<file path="src/rtl/lt24_run_pkg.sv">
// Shared state encoding and saturating arithmetic for the LT24 run controller.
package lt24_run_pkg;

    typedef enum logic [2:0] {
        HOLD      = 3'd0,
        WAIT_INIT = 3'd1,
        RUN       = 3'd2,
        PAUSE     = 3'd3,
        DONE      = 3'd4,
        TIMEOUT   = 3'd5
    } state_t;

    localparam int unsigned SAT_W = 64;

    // Increment by one when inc is set, holding at the all-ones value of a width-bit counter.
    function automatic logic [SAT_W-1:0] sat_inc(
        input logic [SAT_W-1:0] value,
        input logic             inc,
        input int unsigned      width
    );
        logic [SAT_W-1:0] max_value;
        max_value = (width >= SAT_W) ? '1 : ((SAT_W'(1) << width) - SAT_W'(1));
        if (inc && (value < max_value)) begin
            return value + SAT_W'(1);
        end
        return value;
    endfunction

endpackage

</file>
<file path="src/rtl/lt24_write_counter.sv">
// Counts qualified LT24 write strobes (rising Wr_n with CS_n low) per chunk and in total.
module lt24_write_counter
    import lt24_run_pkg::*;
#(
    parameter int unsigned CNT_W = 24
) (
    input  logic             clock,
    input  logic             reset,
    input  logic             wr_n,
    input  logic             cs_n,
    input  logic             count_en,
    input  logic             clear,
    input  logic             latch,
    output logic [CNT_W-1:0] chunk_writes,
    output logic [CNT_W-1:0] total_writes
);

    logic             wr_n_q;
    logic             write_c;
    logic [CNT_W-1:0] chunk_cnt;
    logic [CNT_W-1:0] chunk_inc_c;
    logic [CNT_W-1:0] total_inc_c;

    assign write_c     = count_en & ~wr_n_q & wr_n & ~cs_n;
    assign chunk_inc_c = CNT_W'(sat_inc(SAT_W'(chunk_cnt), write_c, CNT_W));
    assign total_inc_c = CNT_W'(sat_inc(SAT_W'(total_writes), write_c, CNT_W));

    // A latch captures the running chunk count including a write seen on the same cycle.
    always_ff @(posedge clock) begin
        if (reset) begin
            wr_n_q       <= 1'b1;
            chunk_cnt    <= '0;
            chunk_writes <= '0;
            total_writes <= '0;
        end else begin
            wr_n_q <= wr_n;
            if (clear) begin
                chunk_cnt    <= '0;
                total_writes <= '0;
            end else begin
                total_writes <= total_inc_c;
                if (latch) begin
                    chunk_writes <= chunk_inc_c;
                    chunk_cnt    <= '0;
                end else begin
                    chunk_cnt <= chunk_inc_c;
                end
            end
        end
    end

endmodule

</file>
<file path="src/rtl/lt24_run_controller.sv">
// Bring-up run controller: app reset, init wait with timeout, chunked run/pause metering.
module lt24_run_controller
    import lt24_run_pkg::*;
#(
    parameter int unsigned RESET_CYCLES = 2,
    parameter int unsigned INIT_TIMEOUT = 1000000,
    parameter int unsigned CHUNK_CYCLES = 100000,
    parameter int unsigned NUM_CHUNKS   = 0,
    parameter int unsigned PAUSE_EN     = 1,
    parameter int unsigned CYC_W        = 32,
    parameter int unsigned CNT_W        = 24
) (
    input  logic             clock,
    input  logic             reset,
    input  logic             resetApp,
    input  logic             LT24Wr_n,
    input  logic             LT24CS_n,
    input  logic             resume,
    output logic             appResetOut,
    output logic             initDone,
    output logic             chunkDone,
    output logic             running,
    output logic             paused,
    output logic             finished,
    output logic             timedOut,
    output logic             errReinit,
    output logic [CNT_W-1:0] chunkIndex,
    output logic [CNT_W-1:0] chunkWrites,
    output logic [CNT_W-1:0] totalWrites
);

    localparam logic [CYC_W-1:0] HOLD_LAST    = CYC_W'(RESET_CYCLES - 32'd1);
    localparam logic [CYC_W-1:0] TIMEOUT_LAST = CYC_W'((INIT_TIMEOUT == 32'd0) ? 32'd0 : INIT_TIMEOUT - 32'd1);
    localparam logic [CYC_W-1:0] CHUNK_LAST   = CYC_W'(CHUNK_CYCLES - 32'd1);

    state_t           state;
    logic [CYC_W-1:0] cnt;
    logic             chunk_end_c;
    logic             count_en_c;
    logic             init_go_c;
    logic             last_chunk_c;
    logic [CNT_W-1:0] index_next_c;

    assign chunk_end_c  = (state == RUN) && (cnt == CHUNK_LAST);
    assign count_en_c   = (state == RUN) || (state == PAUSE);
    assign init_go_c    = (state == WAIT_INIT) && !resetApp;
    assign index_next_c = CNT_W'(sat_inc(SAT_W'(chunkIndex), 1'b1, CNT_W));
    assign last_chunk_c = (NUM_CHUNKS != 32'd0) && (SAT_W'(index_next_c) == SAT_W'(NUM_CHUNKS));

    // One counter serves as hold timer, init timeout and chunk cycle count, cleared on each hand-off.
    always_ff @(posedge clock) begin
        if (reset) begin
            state       <= HOLD;
            cnt         <= '0;
            appResetOut <= 1'b1;
            initDone    <= 1'b0;
            chunkDone   <= 1'b0;
            running     <= 1'b0;
            paused      <= 1'b0;
            finished    <= 1'b0;
            timedOut    <= 1'b0;
            errReinit   <= 1'b0;
            chunkIndex  <= '0;
        end else begin
            initDone  <= 1'b0;
            chunkDone <= 1'b0;
            case (state)
                HOLD: begin
                    if (cnt == HOLD_LAST) begin
                        state       <= WAIT_INIT;
                        appResetOut <= 1'b0;
                        cnt         <= '0;
                    end else begin
                        cnt <= cnt + CYC_W'(1);
                    end
                end
                WAIT_INIT: begin
                    if (!resetApp) begin
                        state    <= RUN;
                        running  <= 1'b1;
                        initDone <= 1'b1;
                        cnt      <= '0;
                    end else if ((INIT_TIMEOUT != 32'd0) && (cnt == TIMEOUT_LAST)) begin
                        state    <= TIMEOUT;
                        timedOut <= 1'b1;
                    end else begin
                        cnt <= cnt + CYC_W'(1);
                    end
                end
                RUN: begin
                    if (resetApp) begin
                        errReinit <= 1'b1;
                    end
                    if (chunk_end_c) begin
                        chunkDone  <= 1'b1;
                        chunkIndex <= index_next_c;
                        cnt        <= '0;
                        if (last_chunk_c) begin
                            state    <= DONE;
                            running  <= 1'b0;
                            finished <= 1'b1;
                        end else if (PAUSE_EN != 32'd0) begin
                            state   <= PAUSE;
                            running <= 1'b0;
                            paused  <= 1'b1;
                        end
                    end else begin
                        cnt <= cnt + CYC_W'(1);
                    end
                end
                PAUSE: begin
                    if (resetApp) begin
                        errReinit <= 1'b1;
                    end
                    if (resume) begin
                        state   <= RUN;
                        paused  <= 1'b0;
                        running <= 1'b1;
                    end
                end
                default: begin
                    state <= state;
                end
            endcase
        end
    end

    lt24_write_counter #(
        .CNT_W (CNT_W)
    ) u_write_counter (
        .clock        (clock),
        .reset        (reset),
        .wr_n         (LT24Wr_n),
        .cs_n         (LT24CS_n),
        .count_en     (count_en_c),
        .clear        (init_go_c),
        .latch        (chunk_end_c),
        .chunk_writes (chunkWrites),
        .total_writes (totalWrites)
    );

endmodule

</file>
<file path="config.mk">
export PLATFORM = ihp-sg13g2
export DESIGN_NAME = lt24_run_controller
export DESIGN_NICKNAME = d
export VERILOG_FILES = /design/src/rtl/lt24_run_pkg.sv /design/src/rtl/lt24_write_counter.sv /design/src/rtl/lt24_run_controller.sv
export SDC_FILE = /design/constraint.sdc
export NUM_CORES = 1
export LEC_CHECK = 0
export BUFFER_PORTS_ARGS = -buffer_cell sg13g2_buf_4
export CELL_PAD_IN_SITES_DETAIL_PLACEMENT = 2
export CELL_PAD_IN_SITES_GLOBAL_PLACEMENT = 2
export CORE_MARGIN = 17
export CORE_UTILIZATION = 40
export DETAILED_ROUTE_END_ITERATION = 10
export GPL_ROUTABILITY_DRIVEN = 0
export HOLD_SLACK_MARGIN = 0.03
export PLACE_DENSITY = 0.8
export REMOVE_ABC_BUFFERS = 1
export SLEW_MARGIN = 20
export SYNTH_ARGS = -nofsm -noshare
export SYNTH_HDL_FRONTEND = slang
export SYNTH_SLANG_ARGS = --single-unit
</file>
<file path="constraint.sdc">
create_clock -name clock -period 1.9 [get_ports clock]
set_input_delay 0 -clock clock [delete_from_list [all_inputs] [get_ports clock]]
set_output_delay 0 -clock clock [all_outputs]
set_load 0.01 [all_outputs]
</file>
==> reports/results.txt, run 1 <==
Comb pwr share: 2.3%
Metal3 wire length: 11300 um
H-tree depth: 5
Synth warnings: 1
worst r2r src: cnt[1]$_SDFFE_PP0P_
vias in the first global route: 6826
Yosys cell types: 37
FF-to-FF End: chunkIndex[13]$_SDFFE_PP0P_
sequential fraction of the synthesis area: 51.4%
total area of multi-input combinational cells: 5650 um^2
Setup Skew: 0.00713 ns
fin nets: 1068
Yosys top cell by area: dfrbpq_1
HP Class: in -> reg
CTS tree: done
Routed WL per cell: 27.4 um
final std cells w/o fill: 1071
Metal4 wire len: 370 um
Metal2 WL: 17700 um
Yosys top cell area share: 51.4%
number of max-fanout violations in the final report: 1
Skew-Pair Late Insertion Delay: 0.37 ns
startpoint types: register
Tapcells: 0
PD cells: 457 nW/um^2
most instantiated cells after synthesis: 139 x dfrbpq_1, 119 x nor2_1, 42 x nand2_1, 42 x nand4_1, 40 x nand3_1
worst setup margin: 0.187 ns
Core ar.: 32200 um^2
ys flop type: dfrbpq_1
Mean Syn Cell Area: 17.1 um^2
Clock Root Buffer: buf_8
initial drt markers: 278
P&R area growth vs syn: 28.3%
#FFs+latches synth: 139
Leak: 1030 nW
DRT Pass-1 Iters: 5
Tmin final: 1.71 ns
Switching Share: 15.6%
Slew HR: 85.8%
Mapped Cells: 775
Max-cap violations: 0
Final Hold Fails: 0
Synth area leaders: dfrbpq_1 51%, nor2_1 6.5%, xor2_1 3.9%, xnor2_1 3.8%, nand4_1 3.5%
I/O Pins: 86
ANT nets after route: 0
buffer depth of the longest clock path: 3
worst slew pin tran: 0.356 ns
Sum Neg Setup Slack: 0 ns
initial antenna violation count: 0
min-delay src: reset
Critical Path AT: 1.96 ns
Chip Width: 216 um
die height: 216 um
Worst R2R Path Depth: 7
failing checks: max-fanout violations
RSZ-0062 raised after global routing: no
filler cell count: 2010
Seq pwr share: 51.5%
GRT Total Usage: 8.60%
cell area after synthesis: 13200 um^2
dpl ws: 0.174 ns
largest net degree at the start of global routing: 17
clock transition at the registers of the reported paths: 0.03 ns
outcome: complete, but fails checks
Hold Path End: chunkIndex[17]$_SDFFE_PP0P_
Int Power: 0.00655 W
fmax: 584 MHz
Pins Over Slew Limit: 0
TritonCTS Buffers: 49
ANT cells: 0
critical path capture point type: register
Vias per Instance: 5.76
NetSw: 0.00121 W
most common cell in the netlist: dfrbpq_1
drc violations: 0
first-pass GRT wire length: 47000 um
clock power share: 46.2%
Port Buf Inserts: 84
period utilisation layout: 90.2%
hold depth: 3
Via Count: 6172
WL final: 29300 um
share of post-route cells with drive strength above 1: 14.8%
clk sinks: 139
Critical Path Fanout Max: 8
gr ovfl total: 0
Register-to-Register Setup Slack: 0.19 ns
placed cells: 1005
FF+latch area: 6810 um^2
row count: 47
Required @ worst endpoint: 2.15 ns
HPWL Detailed: 22500 um
Max VDD drop: 0.0119 V
Starting Density: 41.1%
critical path class: reg -> reg
setup violators final: 0
die area: 46600 um^2
cells in the final DEF, fill, tap and decap left out, drive strengths merged:
cell         Yosys  layout
a22oi            1       1
or3              7       7
a21o             9       9
or4              7       7
tielo            1       1
and4            14      14
nor2b           11      11
xor2            36      36
nor3            34      34
inv             28      39
o21ai           33      33
dfrbpq         139     139
and2            24      24
buf             51     193
and3            12      12
tiehi            1     139
nor2           119     119
a21oi           42      42
nor4            22      22
xnor2           35      35
nand2b           5       5
a221oi           1       1
nand4           42      42
dlygate4sd3      0       5
nand3b           5       5
or2              7       7
mux2             6       6
nand3           40      40
nand2           43      43
cells by family (layout without fill, tap and decap cells):
group                     Yosys count  after routing  synth area share, %
and+or+nand+nor                   392            392                 27.7
DFF                               139            139                 51.4
AOI/OAI and AO/OA                  86             86                 6.36
buffers and inverters              79            237                 5.77
xor gates and xnor gates           71             71                 7.78
muxes                               6              6                0.822
other                               2            140                0.110
worst max-delay path, cell delays in order (launching register included):
cell	delay, ns
dfrbpq_1	0.23
and4_1	0.22
nand4_1	0.27
or4_1	0.36
buf_1	0.14
nor3_1	0.18
xnor2_1	0.14
nor2_1	0.05
per-stage QoR:
stage / power (W) / util, % / hold slack (ns) / cell area [um^2]
after floorplan: 0.00412 / - / 0.0527 / 13600
after global placement: 0.00419 / 47.5 / 0.180 / 15300
after detailed placement: 0.00420 / 47.5 / 0.187 / 15300
after CTS: 0.00780 / 52.7 / 0.176 / 17000
after global routing: 0.00798 / 52.7 / 0.173 / 17000
final: 0.00776 / 52.7 / 0.185 / 17000
state kept, by name, indices dropped and copies added (netlist names):
name / count
running: 1
u_write_counter.total_writes: 24
timedOut: 1
paused: 1
state: 3
u_write_counter.chunk_cnt: 24
cnt: 32
errReinit: 1
u_write_counter.chunk_writes: 24
u_write_counter.wr_n_q: 1
chunkIndex: 24
appResetOut: 1
chunkDone: 1
initDone: 1
power by group through the flow:
stage	combinational, W	clock [W]	sequential (W)
after global placement	0.000159	0	0.00403
after CTS	0.000173	0.00363	0.00400
after global routing	0.000203	0.00378	0.00400
after detailed placement	0.000164	0	0.00403
after floorplan	0.0000861	0	0.00403
final	0.000177	0.00358	0.00400
repair_timing:
item,CTS,global route
setup endpoints to repair,0,5
hold buffers,5,0
resized for setup,0,0
hold endpoints to repair,22,0
setup buffers,0,1
final cells by class:
type / count / share of cell area (%)
tie: 140 / 5.98
timing repair buffer: 149 / 10.6
sequential: 139 / 40.1
inverter: 28 / 0.897
multi-input combinational: 555 / 33.3
clock inverter: 11 / 0.352
clock buffer: 49 / 8.85
worst max path at each step:
stage,start,cells past startpoint,slack [ns],end
after CTS,cnt[6]$_SDFFE_PP0P_,7,0.15,chunkIndex[13]$_SDFFE_PP0P_
after global routing,u_write_counter.chunk_cnt[10]$_SDFF_PP0_,6,0.02,u_write_counter.chunk_writes[21]$_SDFFE_PP0P_
after global placement,cnt[6]$_SDFFE_PP0P_,7,0.24,chunkIndex[13]$_SDFFE_PP0P_
after detailed placement,cnt[6]$_SDFFE_PP0P_,7,0.17,chunkIndex[13]$_SDFFE_PP0P_
final,cnt[1]$_SDFFE_PP0P_,7,0.19,chunkIndex[13]$_SDFFE_PP0P_
after floorplan,cnt[22]$_SDFFE_PP0P_,6,-0.57,chunkIndex[19]$_SDFFE_PP0P_
routing by layer:
metal	global-route usage [%]	part of all wire (%)	up-vias
Metal1	-	-	3230
Metal2	23.6	60	2891
Metal3	12.0	38	51
Metal4	0	1.3	0
Metal5	0	0	-
No activity file was read; power rests on OpenSTA's default activity.
==> run 2, diff against run 1 <==
- CORE_UTILIZATION: 40 -> 43
- GPL_TIMING_DRIVEN: not set -> 0
- PLACE_DENSITY: 0.8 -> 0.86
- clock period: 1.9 -> 2.14 ns (I/O delays scaled with it)
==> run 2 against run 1 <==
The flow still finishes with violations (max-fanout violations); sequential share of layout area rose by 0.24 points; combinational power decreased by 9%; register-to-register slack worse by 0.02 ns; worst hold slack got worse by 0.11 ns; largest cell class unchanged; highest routed layer unchanged.
==> reports/results.txt, run 2 (synthesis results as in run 1) <==
outcome: complete, but fails checks
failing checks: max-fanout violations
Chip Width: 209 um (-3.0%)
Register-to-Register Setup Slack: 0.16 ns (-0.02 ns)
Tapcells: 0 (unchanged)
buffer depth of the longest clock path: 3 (unchanged)
period utilisation layout: 92.4% (+2.2 points)
Required @ worst endpoint: 2.38 ns (+0.23 ns)
setup violators final: 0 (unchanged)
Starting Density: 44.5% (+3.5 points)
Final Hold Fails: 0 (unchanged)
WHS: 0.0767 ns (-0.108 ns)
slowest stage delay, CP: 0.23 ns (-0.13 ns)
Worst setup startpoint: cnt[6]$_SDFFE_PP0P_
RSZ-0062 raised after global routing: no
most flop-heavy register: cnt
initial drt markers: 307 (+10%)
FF+latch area: 6810 um^2 (unchanged)
filler cell count: 1802 (-10%)
number of max-fanout violations in the final report: 1 (unchanged)
PD cells: 410 nW/um^2 (-10%)
ANT cells: 0 (unchanged)
fmax: 506 MHz (-13%)
total area of multi-input combinational cells: 5670 um^2 (+0.26%)
fin nets: 1058 (-0.94%)
Slowest-stage cell, CP: dfrbpq_1
Max VDD drop: 0.00612 V (-48%)
critical path class: reg -> reg
Pins Over Slew Limit: 0 (unchanged)
max FFs per register: 32 (unchanged)
clock transition at the registers of the reported paths: 0.02 ns (about the same)
P&R area growth vs syn: 27.5%
Leak: 879 nW (-15%)
Worst R2R Path Depth: 11 (+4)
critical path capture point type: register
Core ar.: 29700 um^2 (-7.8%)
CP endpoint: chunkIndex[17]$_SDFFE_PP0P_
WL final: 31400 um (+7.0%)
I/O Pins: 86 (unchanged)
CTS tree: done
die height: 209 um (-3.0%)
critical path's most frequent cell: buf_2
row count: 45 (-4.3%)
Slew HR: 83.0% (-2.8 points)
Vias per Instance: 5.90 (+2.4%)
worst path cell trace: nor4_2 > nand4_1 > buf_1 > nor4_2 > buf_2 > buf_2 > buf_2 > buf_1 > nand3_1 > xor2_1 > nor2_1
drc violations: 0 (unchanged)
Tmin final: 1.98 ns (+0.264 ns)
TritonCTS Buffers: 49 (unchanged)
largest net degree at the start of global routing: 17 (unchanged)
Routed WL per cell: 29.6 um (+8.0%)
first-pass GRT wire length: 49400 um (+5.1%)
ANT nets after route: 0 (unchanged)
HP Class: in -> reg
worst slew pin tran: 0.426 ns (+0.0693 ns)
clk sinks: 139 (unchanged)
DRT Pass-1 Iters: 4 (-1)
initial antenna violation count: 0 (unchanged)
dpl ws: -0.368 ns (-0.542 ns)
Critical Path Fanout Max: 8 (unchanged)
Port Buf Inserts: 84 (unchanged)
GRT Total Usage: 9.60% (+1.0 points)
startpoint types: register
Clock Root Buffer: buf_8
Max-cap violations: 0 (unchanged)
Setup Skew: 0.00950 ns (+0.00237 ns)
H-tree depth: 5 (unchanged)
placed cell area: 15200 um^2 (-0.94%)
Via Count: 6263 (+1.5%)
worst setup margin: 0.163 ns (-0.0243 ns)
die area: 43900 um^2 (-5.9%)
most frequent cells in the layout: 139 x dfrbpq_1, 139 x tiehi, 119 x nor2_1, 85 x buf_4
gr ovfl total: 0 (unchanged)
design area: 16900 um^2 (-0.60%)
FF-to-FF End: chunkIndex[17]$_SDFFE_PP0P_
worst r2r src: cnt[6]$_SDFFE_PP0P_
Skew-Pair Late Insertion Delay: 0.37 ns (about the same)
share of post-route cells with drive strength above 1: 15.0% (+0.14 points)
vias in the first global route: 6834 (+0.12%)
HPWL Detailed: 22900 um (+1.9%)
Critical Path AT: 2.21 ns (+0.25 ns)
-- run 2: changes by cell type in the layout (fill, tap and decap cells not counted), sizes merged --
cell         change
buf              -9
dlygate4sd3      -1
-- run 2: cell type report --
| cell class | instances | area share [%] |
|---|---|---|
| clock buffers | 49 | 8.91 |
| flip-flops and latches | 139 | 40.3 |
| clock inverters | 11 | 0.355 |
| tie cells | 140 | 6.02 |
| repair buffers | 139 | 9.93 |
| inverters | 28 | 0.903 |
| multi-input cells | 555 | 33.6 |
-- run 2: stage by stage --
stage          std cells  utilization, %  TNS, ns  power (W)
2_1_floorplan        862               -    -8.68    0.00365
3_3_place_gp         946            50.0   -69.28    0.00370
4_1_cts             1057            56.6        0    0.00694
3_5_place_dp         992            51.1    -4.37    0.00372
6_report            1061            56.8        0    0.00692
5_1_grt             1061            56.8        0    0.00711
-- run 2: where the power goes --
group	total (W)	internal, W	switching (W)
combinational	0.000161	0.0000430	0.000118
sequential	0.00355	0.00354	0.00000985
clock	0.00321	0.00223	0.000983
total	0.00692	0.00581	0.00111
-- run 2: worst min-delay path by stage --
stage / from / end / slack [ns] / depth (start not counted)
finish: reset / chunkIndex[12]$_SDFFE_PP0P_ / 0.08 / 4
global route: reset / chunkIndex[12]$_SDFFE_PP0P_ / 0.07 / 4
CTS: reset / chunkIndex[11]$_SDFFE_PP0P_ / 0.05 / 4
detailed placement: LT24Wr_n / u_write_counter.wr_n_q$_SDFF_PP1_ / 0.20 / 2
global placement: LT24Wr_n / u_write_counter.wr_n_q$_SDFF_PP1_ / 0.19 / 2
floorplan: reset / chunkIndex[23]$_SDFFE_PP0P_ / 0.05 / 1
-- run 2: critical path: cells and delay by family (launching register included) --
kind                   cells  cell delay [ns]
AND/OR/NAND/NOR            5             0.76
buffers and inverters      5             0.74
flip-flops                 1             0.23
XOR/XNOR                   1             0.13
-- run 2: metal layers --
layer   global-route usage, %  wire length [um]  vias to the layer above  share of wire (%)
Metal1                      -                 -                     3213                  -
Metal2                   26.8             18800                     2971                 60
Metal3                   13.1             12100                       79                 38
Metal4                  0.120               535                        0                1.7
Metal5                      0                 0                        -                  0
-- run 2: repair_timing --
item,in CTS,in global routing
setup endpoints to repair,23,25
gates resized for setup,5,4
endpoints found under the hold margin,9,0
setup buffers,1,4
pin swaps,2,3
hold buffers,4,0
==> run 3, diff against run 2 <==
- clock period: 2.14 -> 2.5 ns (I/O delays scaled with it)
==> run 3 against run 2 <==
The flow still finishes with violations (max-fanout violations); via count fell by 0.59%; clock power down 14%; register-to-register slack better by 0.05 ns; wire length down 0.32%; die area stayed put; highest routed layer unchanged.
==> reports/results.txt, run 3 (synthesis results as in run 1) <==
clock transition at the registers of the reported paths: 0.03 ns (about the same)
fin nets: 1054 (-0.38%)
WL final: 31300 um (-0.32%)
Leak: 881 nW (+0.29%)
H-tree depth: 5 (unchanged)
ANT cells: 0 (unchanged)
worst path cell trace: buf_1 > nor2b_1 > nand4_1 > or4_1 > buf_1 > nand2_1 > buf_1 > buf_2 > buf_1 > nor2_1
worst setup margin: 0.213 ns (+0.0508 ns)
setup violators final: 0 (unchanged)
most flop-heavy register: cnt
Core ar.: 29700 um^2 (unchanged)
Setup Skew: 0.00922 ns (-0.000274 ns)
Metal3 wire length: 12100 um (-0.13%)
Worst R2R Path Depth: 10 (-1)
share of post-route cells with drive strength above 1: 14.1% (-0.89 points)
dpl ws: -0.00797 ns (+0.360 ns)
Metal4 wire len: 502 um (-6.2%)
fmax: 437 MHz (-14%)
Starting Density: 44.5% (unchanged)
critical path's most frequent cell: buf_1
period utilisation layout: 91.5% (-0.94 points)
Max-cap violations: 0 (unchanged)
CTS tree: done
startpoint types: register
Register-to-Register Setup Slack: 0.21 ns (+0.05 ns)
Pins Over Slew Limit: 0 (unchanged)
TritonCTS Buffers: 49 (unchanged)
die area: 43900 um^2 (unchanged)
max FFs per register: 32 (unchanged)
Metal2 WL: 18700 um (-0.27%)
HPWL Detailed: 22900 um (unchanged)
I/O Pins: 86 (unchanged)
die height: 209 um (unchanged)
HP Class: in -> reg
Vias per Instance: 5.89 (-0.21%)
FF-to-FF End: u_write_counter.chunk_cnt[17]$_SDFF_PP0_
filler cell count: 1807 (+0.28%)
design area: 16800 um^2 (-0.38%)
outcome: complete, but fails checks
Required @ worst endpoint: 2.75 ns (+0.37 ns)
Slowest-stage cell, CP: or4_1
Port Buf Inserts: 84 (unchanged)
Hold Path End: chunkIndex[12]$_SDFFE_PP0P_
initial antenna violation count: 0 (unchanged)
clk sinks: 139 (unchanged)
Critical Path AT: 2.53 ns (+0.32 ns)
Max VDD drop: 0.00527 V (-14%)
Tmin final: 2.29 ns (+0.309 ns)
Clock Root Buffer: buf_8
Top Family by Delay on Critical Path: buffers and inverters
Sum Neg Setup Slack: 0 ns (unchanged)
slowest stage delay, CP: 0.29 ns (+0.06 ns)
Via Count: 6226 (-0.59%)
hold depth: 4 (unchanged)
RSZ-0062 raised after global routing: no
critical path capture point type: register
WHS: 0.0762 ns (-0.000453 ns)
Final Hold Fails: 0 (unchanged)
Critical Path Fanout Max: 8 (unchanged)
first-pass GRT wire length: 49400 um (about the same)
critical path class: reg -> reg
ANT nets after route: 0 (unchanged)
drc violations: 0 (unchanged)
Slew HR: 83.3% (+0.28 points)
PD cells: 352 nW/um^2 (-14%)
largest net degree at the start of global routing: 17 (unchanged)
DRT Pass-1 Iters: 4 (unchanged)
row count: 45 (unchanged)
CP Buf/Inv Count: 5 (unchanged)
failing checks: max-fanout violations
buffer depth of the longest clock path: 3 (unchanged)
Skew-Pair Late Insertion Delay: 0.37 ns (about the same)
Tapcells: 0 (unchanged)
number of max-fanout violations in the final report: 1 (unchanged)
min-delay src: reset
placed cell area: 15200 um^2 (unchanged)
GRT Total Usage: 9.60% (about the same)
P&R area growth vs syn: 27.1%
worst r2r src: state[1]$_SDFFE_PP0P_
worst slew pin tran: 0.419 ns (-0.00690 ns)
initial drt markers: 329 (+7.2%)
Routed WL per cell: 29.6 um (about the same)
gr ovfl total: 0 (unchanged)
most frequent cells in the layout: 139 x dfrbpq_1, 139 x tiehi, 119 x nor2_1, 84 x buf_4, 46 x buf_1
Chip Width: 209 um (unchanged)
vias in the first global route: 6828 (-0.088%)
==> run 3: changes by cell type in the layout (fill, tap and decap cells not counted), sizes merged <==
| cell | delta |
|---|---|
| buf | -4 |
==> run 3: cell type report <==
class	instances	area, um^2	share of cell area, %
multi-input combinational	555	5650	33.6
clock buffer	49	1500	8.94
timing repair buffer	135	1630	9.68
sequential	139	6810	40.5
inverter	28	152	0.906
tie	140	1020	6.04
clock inverter	11	59.9	0.356
==> run 3: timing repair <==
action | in CTS | in global routing
endpoints found under the hold margin | 9 | 0
gates cloned | 0 | 0
hold buffers | 4 | 0
setup endpoints to repair | 8 | 8
pin swaps | 1 | 0
setup buffers | 1 | 0
gates resized for setup | 0 | 1
==> run 3: layer usage <==
layer / part of all wire (%) / GRT usage, % / up-vias
Metal5: 0 / 0 / -
Metal4: 1.6 / 0.120 / 0
Metal3: 39 / 13.1 / 79
Metal2: 60 / 26.8 / 2941
Metal1: - / - / 3206
==> run 3: where the power goes <==
group / switching, W / internal [W] / total (W)
registers: 0.00000845 / 0.00303 / 0.00304
clock network: 0.000845 / 0.00191 / 0.00275
logic: 0.000101 / 0.0000358 / 0.000137
total: 0.000955 / 0.00497 / 0.00593
==> run 3: stage by stage <==
| step | cells | power (W) | util [%] |
|---|---|---|---|
| after floorplan | 862 | 0.00313 | - |
| after global placement | 946 | 0.00317 | 50.0 |
| after detailed placement | 992 | 0.00319 | 51.1 |
| after CTS | 1057 | 0.00594 | 56.6 |
| after global routing | 1057 | 0.00608 | 56.6 |
| final | 1057 | 0.00593 | 56.6 |
==> run 3: worst register-to-register path: cells and delay by family, from the launching register on <==
family	cells	stage delay (ns)
buffers and inverters	5	1.06
DFF	1	0.19
and+or+nand+nor	5	0.91
==> run 3: worst max-delay path by stage <==
| stage | slack, ns | endpoint | start | cells past startpoint |
|---|---|---|---|---|
| final | 0.21 | u_write_counter.chunk_cnt[17]$_SDFF_PP0_ | state[1]$_SDFFE_PP0P_ | 10 |
| after global routing | 0.03 | u_write_counter.chunk_cnt[20]$_SDFF_PP0_ | cnt[6]$_SDFFE_PP0P_ | 9 |
| after CTS | 0.11 | u_write_counter.chunk_cnt[20]$_SDFF_PP0_ | state[1]$_SDFFE_PP0P_ | 10 |
| after detailed placement | -0.008 | u_write_counter.chunk_cnt[17]$_SDFF_PP0_ | cnt[6]$_SDFFE_PP0P_ | 9 |
| after global placement | -1.05 | u_write_counter.chunk_cnt[13]$_SDFF_PP0_ | cnt[6]$_SDFFE_PP0P_ | 5 |
| after floorplan | 0.03 | chunkIndex[19]$_SDFFE_PP0P_ | cnt[22]$_SDFFE_PP0P_ | 6 |
